File: config.mk
export PLATFORM = ihp-sg13g2
export DESIGN_NAME = eu_muldiv_arbiter
export DESIGN_NICKNAME = d
export VERILOG_FILES = /design/src/rtl/eu_muldiv_arbiter.sv
export SDC_FILE = /design/constraint.sdc
export NUM_CORES = 1
export LEC_CHECK = 0
export ABC_CLOCK_PERIOD_IN_PS = 1200
export BUFFER_PORTS_ARGS = -buffer_cell sg13g2_buf_2
export CAP_MARGIN = 15
export CORE_ASPECT_RATIO = 0.8
export CORE_MARGIN = 20
export CORE_UTILIZATION = 29
export DETAILED_ROUTE_END_ITERATION = 10
export GPL_TIMING_DRIVEN = 0
export PLACE_DENSITY_LB_ADDON = 0.08
export SYNTH_ARGS = -nofsm -noshare
export SYNTH_HDL_FRONTEND = slang
export SYNTH_SLANG_ARGS = --single-unit
File: constraint.sdc
create_clock -name clk -period 1.2 [get_ports clk]
set_input_delay 0.06 -clock clk [delete_from_list [all_inputs] [get_ports clk]]
set_output_delay 0.06 -clock clk [all_outputs]
set_load 0.03 [all_outputs]
File: src/rtl/eu_muldiv_arbiter.sv
// Round-robin arbiter that shares one fixed-latency MUL/DIV unit between EU way0 and way1.
// Optional performance counters are enabled with `define MULDIV_ARB_PERF_EN.
module eu_muldiv_arbiter #(
  parameter int PID_W   = 2,
  parameter int MUL_LAT = 3,
  parameter int DIV_LAT = 33
) (
  input  logic             clk,
  input  logic             reset,
  input  logic             way0_req_i,
  input  logic             way0_isDiv_i,
  input  logic [PID_W-1:0] way0_pID_i,
  input  logic [4:0]       way0_rdAddr_i,
  output logic             way0_grant_o,
  input  logic             way1_req_i,
  input  logic             way1_isDiv_i,
  input  logic [PID_W-1:0] way1_pID_i,
  input  logic [4:0]       way1_rdAddr_i,
  output logic             way1_grant_o,
  input  logic             jumpFlag_i,
  output logic             unit_start_o,
  output logic             unit_isDiv_o,
  output logic             unit_sel_o,
  output logic             unit_flush_o,
  output logic             resp_valid_o,
  input  logic             resp_ready_i,
  output logic             resp_way_o,
  output logic [PID_W-1:0] resp_pID_o,
  output logic [4:0]       resp_rdAddr_o,
  output logic [1:0]       dbg_state_o
`ifdef MULDIV_ARB_PERF_EN
  ,
  output logic [31:0]      perf_busy_o,
  output logic [31:0]      perf_conflict_o
`endif
);

  localparam int MAX_LAT = (MUL_LAT > DIV_LAT) ? MUL_LAT : DIV_LAT;
  localparam int CNT_W   = (MAX_LAT > 1) ? $clog2(MAX_LAT) : 1;
  localparam logic [CNT_W-1:0] MUL_CNT = CNT_W'(MUL_LAT - 1);
  localparam logic [CNT_W-1:0] DIV_CNT = CNT_W'(DIV_LAT - 1);

  typedef enum logic [1:0] {
    S_IDLE = 2'd0,
    S_BUSY = 2'd1,
    S_DONE = 2'd2
  } state_e;

  state_e           state_q;
  logic [CNT_W-1:0] cnt_q;
  logic             rr_q;
  logic [PID_W-1:0] pid_q;
  logic [4:0]       rd_q;

  logic             any_req_c;
  logic             win_c;
  logic             isdiv_c;
  logic [PID_W-1:0] pid_c;
  logic [4:0]       rd_c;

  // With both ways requesting, rr_q names the favoured way; a lone request always wins.
  always_comb begin
    any_req_c = way0_req_i | way1_req_i;
    win_c     = (way0_req_i & way1_req_i) ? rr_q : way1_req_i;
    isdiv_c   = win_c ? way1_isDiv_i  : way0_isDiv_i;
    pid_c     = win_c ? way1_pID_i    : way0_pID_i;
    rd_c      = win_c ? way1_rdAddr_i : way0_rdAddr_i;
  end

  // Valid/ready: resp_* are held stable while resp_valid_o is high and resp_ready_i is low;
  // the response is consumed in the cycle where both are high.
  // Grant/start are registered and appear in the first BUSY cycle, so BUSY lasts exactly LAT cycles.
  always_ff @(posedge clk) begin
    if (reset) begin
      state_q       <= S_IDLE;
      cnt_q         <= '0;
      rr_q          <= 1'b0;
      pid_q         <= '0;
      rd_q          <= '0;
      way0_grant_o  <= 1'b0;
      way1_grant_o  <= 1'b0;
      unit_start_o  <= 1'b0;
      unit_isDiv_o  <= 1'b0;
      unit_sel_o    <= 1'b0;
      unit_flush_o  <= 1'b0;
      resp_valid_o  <= 1'b0;
      resp_way_o    <= 1'b0;
      resp_pID_o    <= '0;
      resp_rdAddr_o <= '0;
    end else begin
      way0_grant_o <= 1'b0;
      way1_grant_o <= 1'b0;
      unit_start_o <= 1'b0;
      unit_flush_o <= 1'b0;
      case (state_q)
        S_IDLE: begin
          if (!jumpFlag_i && any_req_c) begin
            state_q      <= S_BUSY;
            way0_grant_o <= ~win_c;
            way1_grant_o <= win_c;
            unit_start_o <= 1'b1;
            unit_isDiv_o <= isdiv_c;
            unit_sel_o   <= win_c;
            pid_q        <= pid_c;
            rd_q         <= rd_c;
            cnt_q        <= isdiv_c ? DIV_CNT : MUL_CNT;
            rr_q         <= ~win_c;
          end
        end
        S_BUSY: begin
          if (jumpFlag_i) begin
            state_q      <= S_IDLE;
            unit_flush_o <= 1'b1;
            unit_isDiv_o <= 1'b0;
            unit_sel_o   <= 1'b0;
          end else if (cnt_q == '0) begin
            state_q       <= S_DONE;
            resp_valid_o  <= 1'b1;
            resp_way_o    <= unit_sel_o;
            resp_pID_o    <= pid_q;
            resp_rdAddr_o <= rd_q;
            unit_isDiv_o  <= 1'b0;
            unit_sel_o    <= 1'b0;
          end else begin
            cnt_q <= cnt_q - 1'b1;
          end
        end
        S_DONE: begin
          // A flush drops the response; the unit has already finished so no abort pulse.
          if (jumpFlag_i || resp_ready_i) begin
            state_q       <= S_IDLE;
            resp_valid_o  <= 1'b0;
            resp_way_o    <= 1'b0;
            resp_pID_o    <= '0;
            resp_rdAddr_o <= '0;
          end
        end
        default: state_q <= S_IDLE;
      endcase
    end
  end

  assign dbg_state_o = state_q;

`ifdef MULDIV_ARB_PERF_EN
  logic [31:0] perf_busy_q;
  logic [31:0] perf_conflict_q;

  always_ff @(posedge clk) begin
    if (reset) begin
      perf_busy_q     <= '0;
      perf_conflict_q <= '0;
    end else begin
      if (state_q != S_IDLE && perf_busy_q != 32'hFFFF_FFFF)
        perf_busy_q <= perf_busy_q + 32'd1;
      if (state_q == S_IDLE && way0_req_i && way1_req_i && !jumpFlag_i &&
          perf_conflict_q != 32'hFFFF_FFFF)
        perf_conflict_q <= perf_conflict_q + 32'd1;
    end
  end

  assign perf_busy_o     = perf_busy_q;
  assign perf_conflict_o = perf_conflict_q;
`endif

endmodule
==> results of run 1 <==
## cell usage after synthesis
| cell type | instances | share of area |
|---|---|---|
| nor4_1 | 2 | 0.0076 |
| or2_2 | 1 | 0.0038 |
| buf_1 | 6 | 0.015 |
| inv_1 | 9 | 0.017 |
| a21oi_1 | 3 | 0.0095 |
| nor3_1 | 13 | 0.041 |
| mux2_1 | 9 | 0.057 |
| a21oi_2 | 8 | 0.041 |
| nor2b_2 | 1 | 0.0044 |
| or3_2 | 1 | 0.0051 |
| or2_1 | 1 | 0.0032 |
| buf_8 | 2 | 0.016 |
| nand2_2 | 8 | 0.030 |
| nor4_2 | 2 | 0.015 |
| nand4_1 | 1 | 0.0038 |
| buf_2 | 1 | 0.0032 |
| dfrbpq_1 | 31 | 0.53 |
| nand3b_1 | 3 | 0.013 |
| o21ai_1 | 10 | 0.032 |
| and2_1 | 4 | 0.013 |
| nand2b_1 | 2 | 0.0063 |
| a22oi_1 | 3 | 0.011 |
| or4_1 | 1 | 0.0051 |
| and3_1 | 1 | 0.0044 |
| nand2_1 | 6 | 0.015 |
| nor2b_1 | 3 | 0.0095 |
| nor2_1 | 22 | 0.056 |
| nand3_1 | 9 | 0.029 |
| tiehi | 1 | 0.0025 |
## critical path, delay by kind of cell (launching register included)
family	cells	cell delay (ns)
DFF	1	0.20
buffers and inverters	2	0.23
and+or+nand+nor	4	0.55
AOI/OAI and AO/OA	1	0.05
## worst min-delay path by stage
stage                             endpoint  slack (ns)  cells after the start          from
5_1_grt        dbg_state_o[1]$_SDFFE_PP0P_        0.04                      4  resp_ready_i
2_1_floorplan  dbg_state_o[1]$_SDFFE_PP0P_        0.19                      2    jumpFlag_i
3_3_place_gp   dbg_state_o[1]$_SDFFE_PP0P_        0.20                      2    jumpFlag_i
6_report       dbg_state_o[1]$_SDFFE_PP0P_        0.05                      4  resp_ready_i
3_5_place_dp   dbg_state_o[1]$_SDFFE_PP0P_        0.18                      2    jumpFlag_i
4_1_cts        dbg_state_o[1]$_SDFFE_PP0P_        0.05                      4  resp_ready_i
## power groups by stage
stage	sequential (mW)	clock, mW	combinational (mW)
floorplan	1.51	0	0.145
global route	1.48	0.600	0.283
finish	1.48	0.525	0.258
CTS	1.48	0.542	0.256
global placement	1.50	0	0.237
detailed placement	1.50	0	0.245
## final cells by class
cell class / count / area (µm²) / share of cell area
Clock inverter: 1 / 5.44 / 0.00148
Buffer: 9 / 99.8 / 0.0271
Inverter: 9 / 49.0 / 0.0133
Tie cell: 31 / 225 / 0.0610
Sequential cell: 31 / 1520 / 0.413
Multi-Input combinational cell: 114 / 1210 / 0.328
Timing Repair Buffer: 49 / 448 / 0.121
Clock buffer: 9 / 131 / 0.0354
## registers in the layout (all words and copies together) (netlist names)
signal and cells:
unit_start_o 1, dbg_state_o 2, cnt_q 6, resp_way_o 1
rr_q 1, unit_flush_o 1, resp_rdAddr_o 5, way0_grant_o 1
unit_sel_o 1, resp_valid_o 1, way1_grant_o 1, resp_pID_o 2
unit_isDiv_o 1, rd_q 5, pid_q 2
## cells by family after synthesis
logic type             synth area share
AO/OA/AOI/OAI                    0.0931
buffers and inverters            0.0519
flip-flops                        0.530
multiplexers                     0.0570
other                           0.00253
AND/OR/NAND/NOR                   0.265
## what timing repair did
item | 4_1_cts | 5_1_grt
hold buffers | 1 | 0
pin swaps | 2 | 2
gates resized for setup | 4 | 6
setup buffers | 2 | 0
cloned | 0 | 0
hold endpoints to repair | 1 | 0
endpoints found under the setup margin | 14 | 18
## layer usage
| layer | wire length [µm] | track usage | part of all wire | vias to the layer above |
|---|---|---|---|---|
| Metal5 | 0 | 0 | 0 | - |
| Metal4 | 47 | 0 | 0.0076 | 0 |
| Metal2 | 2940 | 0.101 | 0.48 | 557 |
| Metal3 | 3170 | 0.0881 | 0.51 | 11 |
| Metal1 | - | - | - | 732 |
## per-stage QoR
stage	setup TNS, ns	std cells	worst slack, ns
floorplan	0	194	0.146
global placement	-0.181	231	-0.0280
detailed placement	-1.14	240	-0.151
CTS	0	253	0.000630
global route	0	253	0.00424
finish	0	253	0.0464
==> impl_results.md, run 1 <==
* Worst path max stage delay at 0.20 ns
* Synthesis Warnings at 1
* Crit path cell chain: or3_2, nor4_2, buf_1, and3_1, buf_8, nand2_2, a21oi_2
* Worst Tran Pin Value at 0.275 ns
* CTS Root Cell: buf_4
* Status: completed
* Avg WL per Cell at 24.3 µm
* Synth Register Bits at 31
* Sequential share of power at 0.654
* Avg Inst Size Synth at 17.5 µm²
* Clk buf depth at 2
* Worst Path Required at roughly 1.3 ns
* Min Tclk post-route at 1.15 ns
* Final WL at about 6200 µm
* Worst r2r path cells at 7
* Tap cells at 0
* I/O pin cnt at 39
* Crit path DAT at approximately 1.3 ns
* Vias per cell at slightly above 5
* Fmax at 867 MHz
* Iter 0 DRT Violations at 27
* Max-cap violations at 0
* Clock Pin Slew Worst Setup and Hold Paths at 0.04 ns
* Antenna violations before repair at 0
* Remaining DRCs at 0
* Initial Utilization at 0.311
* First-pass GRT wire length at about 9400 µm
* Vias in the first global route at between 1,000 and 1,500
* Leakage at roughly 350 nW
* RSZ-0062 raised after global routing: false
* Final slew viol count at 0
* Num CTS Buffers at 9
* Die height at roughly 130 µm
* Port bufs at 37
* Dpl cell area at 3480 µm²
* Area grow syn2layout at 28.8%
* DR vias at approximately 1,300
* R2r setup slk at between 0.04 and 0.05 ns
* Detail Route Antenna Nets at 0
* Netlist Area Pre-Place at roughly 2900 µm²
* FP Rows at 22
* Setup crit end: resp_rdAddr_o[3]$_SDFFE_PP0P_
* Slowest-stage cell, CP: dfrbpq_2
* Core area at about 9200 µm²
* CTS tree: built
* Final GP Congestion at between 0.5 and 0.6
* Switching part of the total at 0.184
* Hold Fails Final Rpt at 0
* Commonest non-fill, non-tap cell in the layout: buf_2
* Comb power frac at 0.114
* CP Launch Point: cnt_q[1]$_SDFFE_PP0P_
* Share of cells above drive strength 1 at 0.308
* R2R Path End: resp_rdAddr_o[3]$_SDFFE_PP0P_
* WS Path Type: reg2reg
* Gr usage total at 0.0471
* Pwr/cell area at approximately 610 nW/µm²
* Drt first pass iters at 4
* Die width at 151 µm
* CP startpoint kind: flop
* Post-layout power at roughly 2.3 mW
* GRT Residual Overflow at 0
* Util after Layout at 0.400
* Max-slew headroom at 0.890
* Sw power at between 0.4 and 0.5 mW
* Most frequent cells in the layout: buf_2, tiehi, dfrbpq_1
* Register area share after synthesis at 0.530
* Post-Syn Instances at about 160
* R2R Path Start: cnt_q[1]$_SDFFE_PP0P_
* Clock Latency Late Sink at between 0.2 and 0.25 ns
* Int Pwr at 1.85 mW
* Synth unique cells at 29
* Worst min path class: in2reg
* Setup Skew at just over 0.006 ns
* Critical path endpoint category: flop
* H-tree levels at 3
* NumNets Final at roughly 280
* Worst vdd ir at slightly below 7 mV
* Hold_ws at approximately 0.055 ns
* Fin crit share at 0.961
* Filler cell count at 621
* Final setup vio count at 0
* Post-route cell area at 3690 µm²
* Clk sinks at 31
* Inserted Diodes at 0
* Largest net degree at the start of global routing at 9
* Die area at 19,500 µm²
* DPL Wire Length at 4700 µm
* Max Fanout on Critical Path at 8
* Clock network fraction of design power at 0.232
* Max-fanout violation count at 0
(Power assumes the default switching activity.)
==> inputs of run 2 (changes only) <==
==> constraint.sdc (replaced) <==
create_clock -name clk -period 1.2 [get_ports clk]
set_input_delay 0.3 -clock clk [delete_from_list [all_inputs] [get_ports clk]]
set_output_delay 0.3 -clock clk [all_outputs]
set_load 0.03 [all_outputs]
==> run 2 against run 1 <==
  * Sequential share of layout area grew 0.18 points
  * Critical path type unchanged
  * Design area shrank 0.44%
  * Cell count shrank 0.40%
  * Worst setup slack gained 0.0022 ns
  * Largest cell class unchanged
  * Clock power is essentially flat
  * Largest power group unchanged
  * Sequential power is essentially flat
  * Highest routed layer unchanged
  * Sequential cell count is the same
  * Global-route usage is essentially flat
  * First-iteration DRC count grew 7.4%
  * Core utilization shrank 0.18 points
==> impl_results.md, run 2 (synthesis results as in run 1) <==
* Pre-CTS setup slack at -0.270 ns
* Worst Tran Pin Value at 0.273 ns
* Clock network fraction of design power at 0.232
* Top Registers: cnt_q (6), rd_q (5), resp_rdAddr_o (5)
* Final WL at between 6000 and 7000 µm
* Drt first pass iters at 4
* DR WL Metal3 at around 3200 µm
* Worst vdd ir at approximately 6.8 mV
* Setup_tns at 0 ns
* Core area at approximately 9000 µm²
* Sequential share of power at 0.655
* Max reg flops at 6
* FP Rows at 22
* Avg WL per Cell at about 24 µm
* Hold Fails Final Rpt at 0
* Final setup vio count at 0
* Util after Layout at 0.398
* DPL Wire Length at 4700 µm
* Clk buf depth at 2
* Critical path endpoint category: flop
* Max Fanout on Critical Path at 8
* WS Path Type: reg2reg
* First-pass GRT wire length at 9380 µm
* Worst min-delay path startpoint: jumpFlag_i
* NumNets Final at about 280
* Tap cells at 0
* Detail Route Antenna Nets at 0
* Max-fanout violation count at 0
* Setup Skew at around 0.0062 ns
* CTS Root Cell: buf_4
* Leakage at roughly 350 nW
* Antenna violations before repair at 0
* Worst path max stage delay at around 0.2 ns
* R2R Path Start: cnt_q[1]$_SDFFE_PP0P_
* Switching part of the total at 0.184
* Pwr/cell area at approximately 620 nW/µm²
* CP startpoint kind: flop
* Largest net degree at the start of global routing at 9
* Share of cells above drive strength 1 at 0.310
* Die area at between 15,000 and 20,000 µm²
* Initial Utilization at 0.311
* Min Tclk post-route at roughly 1.2 ns
* Comb power frac at 0.113
* Die width at 151 µm
* Worst min path class: in2reg
* Slowest-stage cell, CP: dfrbpq_2
* Worst Path Required at around 1.3 ns
* Max-cap violations at 0
* I/O pin cnt at 39
* Inserted Diodes at 0
* DR vias at around 1,300
* Commonest non-fill, non-tap cell in the layout: buf_2
* Status: completed
* Int Pwr at roughly 1.8 mW
* Vias per cell at between 5 and 6
* Die height at roughly 130 µm
* Hold_ws at 0.188 ns
* Metal2 Routed Length at a little under 3000 µm
* Final slew viol count at 0
* Sw power at about 0.42 mW
* Gr usage total at 0.0470
* Max-slew headroom at 0.891
* Most frequent cells in the layout: buf_2, tiehi, dfrbpq_1
* Fin crit share at 0.960
* Clk sinks at 31
* RSZ-0062 raised after global routing: false
* Clock Pin Slew Worst Setup and Hold Paths at about 0.040 ns
* Remaining DRCs at 0
* Metal4 WL at ~47 µm
* Area grow syn2layout at 28.2%
* Final worst slack at 0.0486 ns
* Final GP Congestion at 0.509
* Fmax at 868 MHz
* Vias in the first global route at around 1,500
* CTS tree: built
* Num CTS Buffers at 9
* Crit path DAT at 1.25 ns
* Iter 0 DRT Violations at 29
* Crit path cell chain: or3_2, nor4_2, buf_1, and3_1, buf_8, nand2_2, a21oi_2
* Port bufs at 37
* Clock Latency Late Sink at 0.23 ns
* CP Launch Point: cnt_q[1]$_SDFFE_PP0P_
* GRT Residual Overflow at 0
* Largest Register: cnt_q
* H-tree levels at 3
* CTS Hold Bufs at 0
run 2: path summary, 6_finish.rpt:
kind	endpoint	slack (ns)	cells after the start
worst min register to register	resp_rdAddr_o[1]$_SDFFE_PP0P_	0.30	2
worst max register to register	resp_rdAddr_o[3]$_SDFFE_PP0P_	0.05	7
worst min-delay path	dbg_state_o[1]$_SDFFE_PP0P_	0.19	2
worst max-delay path	resp_rdAddr_o[3]$_SDFFE_PP0P_	0.05	7
run 2: power groups by stage:
stage | registers, mW | clock network, mW | logic, mW
2_1_floorplan | 1.51 | 0 | 0.145
3_3_place_gp | 1.50 | 0 | 0.237
3_5_place_dp | 1.50 | 0 | 0.245
4_1_cts | 1.48 | 0.542 | 0.254
5_1_grt | 1.48 | 0.600 | 0.281
6_report | 1.48 | 0.525 | 0.256
run 2: timing repair:
| action | CTS | global route |
|---|---|---|
| endpoints found under the hold margin | 0 | 0 |
| pin swaps | 2 | 2 |
| setup endpoints to repair | 14 | 18 |
| setup buffers | 2 | 0 |
| gates resized for setup | 4 | 6 |
run 2: per-stage QoR:
stage | cell area [µm²] | total power, mW | instances
finish | 3670 | 2.26 | 252
global placement | 3420 | 1.73 | 231
detailed placement | 3480 | 1.74 | 240
CTS | 3640 | 2.28 | 252
global route | 3670 | 2.37 | 252
floorplan | 3080 | 1.65 | 194
run 2: cell type report:
| type | instances | area, µm² |
|---|---|---|
| Clock inverter | 1 | 5.44 |
| Inverter | 9 | 49.0 |
| Fill cell | 622 | 5550 |
| Buffer | 9 | 99.8 |
| Multi-Input combinational cell | 114 | 1210 |
| Clock buffer | 9 | 131 |
| Tie cell | 31 | 225 |
| Timing Repair Buffer | 48 | 432 |
| Sequential cell | 31 | 1520 |
run 2: critical path: cells and delay by family, from the launching register on:
kind | cells | cell delay, ns
simple gates | 4 | 0.55
flops | 1 | 0.20
compound gates | 1 | 0.05
buf+inv | 2 | 0.23
run 2: metal layers:
| metal | track usage | vias up | share of wire |
|---|---|---|---|
| Metal5 | 0 | - | 0 |
| Metal3 | 0.0879 | 11 | 0.51 |
| Metal1 | - | 730 | - |
| Metal2 | 0.101 | 553 | 0.48 |
| Metal4 | 0 | 0 | 0.0076 |
==> inputs of run 3 (changes only) <==
PLACE_DENSITY_LB_ADDON = not set   (was 0.08)
==> run 3 against run 2 <==
  * Sequential cell count unchanged
  * Core utilization up 0.18 points
  * Sequential power about the same
  * Non-clock buffer count up 3
  * Total power up 0.36%
  * Via count up 3.4%
  * Clock power about the same
  * Worst hold slack better by 0.11 ns
  * Sequential share of layout area down 0.18 points
  * Register-to-register slack about the same
  * Critical path type unchanged
  * Critical endpoint is now resp_rdAddr_o[2]$_SDFFE_PP0P_
  * Largest cell class unchanged
==> impl_results.md, run 3 (synthesis results as in run 1) <==
* Status: completed
* Max reg flops at 6
* Avg WL per Cell at 24.8 µm
* Initial Utilization at 0.311
* Post-layout power at around 2.3 mW
* WS Path Type: reg2reg
* Tap cells at 0
* Clock Latency Late Sink at 0.23 ns
* Area grow syn2layout at 28.8%
* Num CTS Buffers at 9
* Antenna violations before repair at 0
* Worst path max stage delay at roughly 0.19 ns
* CP Buf/Inv Count at 2
* Max Fanout on Critical Path at 8
* Pwr/cell area at 616 nW/µm²
* RSZ-0062 raised after global routing: true
* Crit path DAT at roughly 1.3 ns
* Largest Register: cnt_q
* Drt first pass iters at 4
* Largest net degree at the start of global routing at 9
* Hold Fails Final Rpt at 0
* CP startpoint kind: flop
* Remaining DRCs at 0
* Worst min path class: reg2reg
* Crit path cell chain: or3_2, nor4_2, buf_2, and3_1, buf_8, nand2_2, a21oi_2
* Setup crit end: resp_rdAddr_o[2]$_SDFFE_PP0P_
* First-pass GRT wire length at about 9600 µm
* Port bufs at 37
* Core area at about 9200 µm²
* Final WL at 6310 µm
* Die area at 19,500 µm²
* Setup Skew at 0.00555 ns
* R2R Path Start: cnt_q[0]$_SDFFE_PP0P_
* Post-route insts no fill at ~260
* Delay-heaviest family, CP: simple AND/OR/NAND/NOR gates
* FP Rows at 22
* Dpl cells at 240
* Critical path endpoint category: flop
* Inserted Diodes at 0
* Iter 0 DRT Violations at 81
* DR vias at 1,338
* Most frequent cells in the layout: buf_2, tiehi, dfrbpq_1
* Commonest non-fill, non-tap cell in the layout: buf_2
* Vias per cell at about 5.2
* H-tree levels at 3
* Final GP Congestion at roughly 0.50
* CTS Root Cell: buf_4
* Gr usage total at 0.0475
* Worst r2r path cells at 7
* Critical path depth at 7
* Worst Tran Pin Value at approximately 0.32 ns
* Final setup vio count at 0
* Final slew viol count at 0
* Fmax at about 870 MHz
* Clk sinks at 31
* Vias in the first global route at 1,469
* R2R Path End: resp_rdAddr_o[2]$_SDFFE_PP0P_
* Worst Path Required at ~1.3 ns
* Die height at 129 µm
* Die width at approximately 150 µm
* Min Tclk post-route at 1.15 ns
* Worst vdd ir at a little under 8 mV
* NumNets Final at between 200 and 300
* I/O pin cnt at 39
* Max-fanout violation count at 0
* Max-slew headroom at 0.872
* GRT Residual Overflow at 0
* Hold_ws at 0.295 ns
* Fin crit share at 0.959
* Clock Pin Slew Worst Setup and Hold Paths at about 0.040 ns
* CTS tree: built
* Clk buf depth at 2
* Leakage at about 360 nW
* CTS Hold Bufs at 0
* Share of cells above drive strength 1 at 0.314
* Top Registers: cnt_q (6), rd_q (5), resp_rdAddr_o (5)
* Max-cap violations at 0
* Slowest-stage cell, CP: dfrbpq_2
* CP Launch Point: cnt_q[0]$_SDFFE_PP0P_
* DPL Wire Length at just under 5000 µm
* R2r setup slk at 0.05 ns
* Detail Route Antenna Nets at 0
## run 3: worst min-delay path by stage
stage                                from                       endpoint  slack, ns  cells past startpoint
detailed placement   rd_q[1]$_SDFFE_PP0P_  resp_rdAddr_o[1]$_SDFFE_PP0P_       0.29                      2
finish               rd_q[3]$_SDFFE_PP0P_  resp_rdAddr_o[3]$_SDFFE_PP0P_       0.29                      2
CTS                          resp_ready_i    dbg_state_o[1]$_SDFFE_PP0P_       0.29                      4
global placement     rd_q[1]$_SDFFE_PP0P_  resp_rdAddr_o[1]$_SDFFE_PP0P_       0.28                      2
global route                 resp_ready_i    dbg_state_o[1]$_SDFFE_PP0P_       0.27                      4
floorplan           pid_q[0]$_SDFFE_PP0P_     resp_pID_o[0]$_SDFFE_PP0P_       0.28                      2
## run 3: cell type report
type | count | area, µm²
Buffer | 9 | 102
Clock buffer | 9 | 131
Clock inverter | 1 | 5.44
Fill cell | 598 | 5530
Inverter | 9 | 49.0
Multi-Input combinational cell | 114 | 1200
Sequential cell | 31 | 1520
Tie cell | 31 | 225
Timing Repair Buffer | 51 | 457
## run 3: through the flow
| step | utilization | worst slack, ns | cell area (µm²) | setup TNS [ns] |
|---|---|---|---|---|
| detailed placement | 0.378 | -0.300 | 3480 | -4.29 |
| floorplan | - | 0.146 | 3080 | 0 |
| CTS | 0.396 | -0.00163 | 3650 | -0.00163 |
| global route | 0.400 | -0.0212 | 3690 | -0.0313 |
| global placement | 0.371 | -0.0949 | 3420 | -0.647 |
| finish | 0.400 | 0.0493 | 3690 | 0 |
## run 3: worst reg2reg max path, stage delays in order, from the launching register on
cell      delay, ns
dfrbpq_2       0.19
or3_2          0.19
nor4_2         0.14
buf_2          0.13
and3_1         0.15
buf_8          0.11
nand2_2        0.06
a21oi_2        0.05
## run 3: report_power, final
part | switching [mW] | internal (mW)
clock network | 0.249 | 0.276
logic | 0.149 | 0.115
registers | 0.0220 | 1.46
## run 3: repair_timing
| item | in CTS | in global routing |
|---|---|---|
| endpoints found under the setup margin | 19 | 24 |
| endpoints found under the hold margin | 0 | 0 |
| pin swaps | 1 | 7 |
| setup buffers | 2 | 3 |
| resized for setup | 6 | 6 |
## run 3: metal layers
| layer | global-route usage | vias up | routed length, µm | part of all wire |
|---|---|---|---|---|
| Metal5 | 0 | - | 0 | 0 |
| Metal4 | 0 | 0 | 39 | 0.0062 |
| Metal3 | 0.0837 | 6 | 3130 | 0.50 |
| Metal2 | 0.109 | 594 | 3140 | 0.50 |
| Metal1 | - | 738 | - | - |
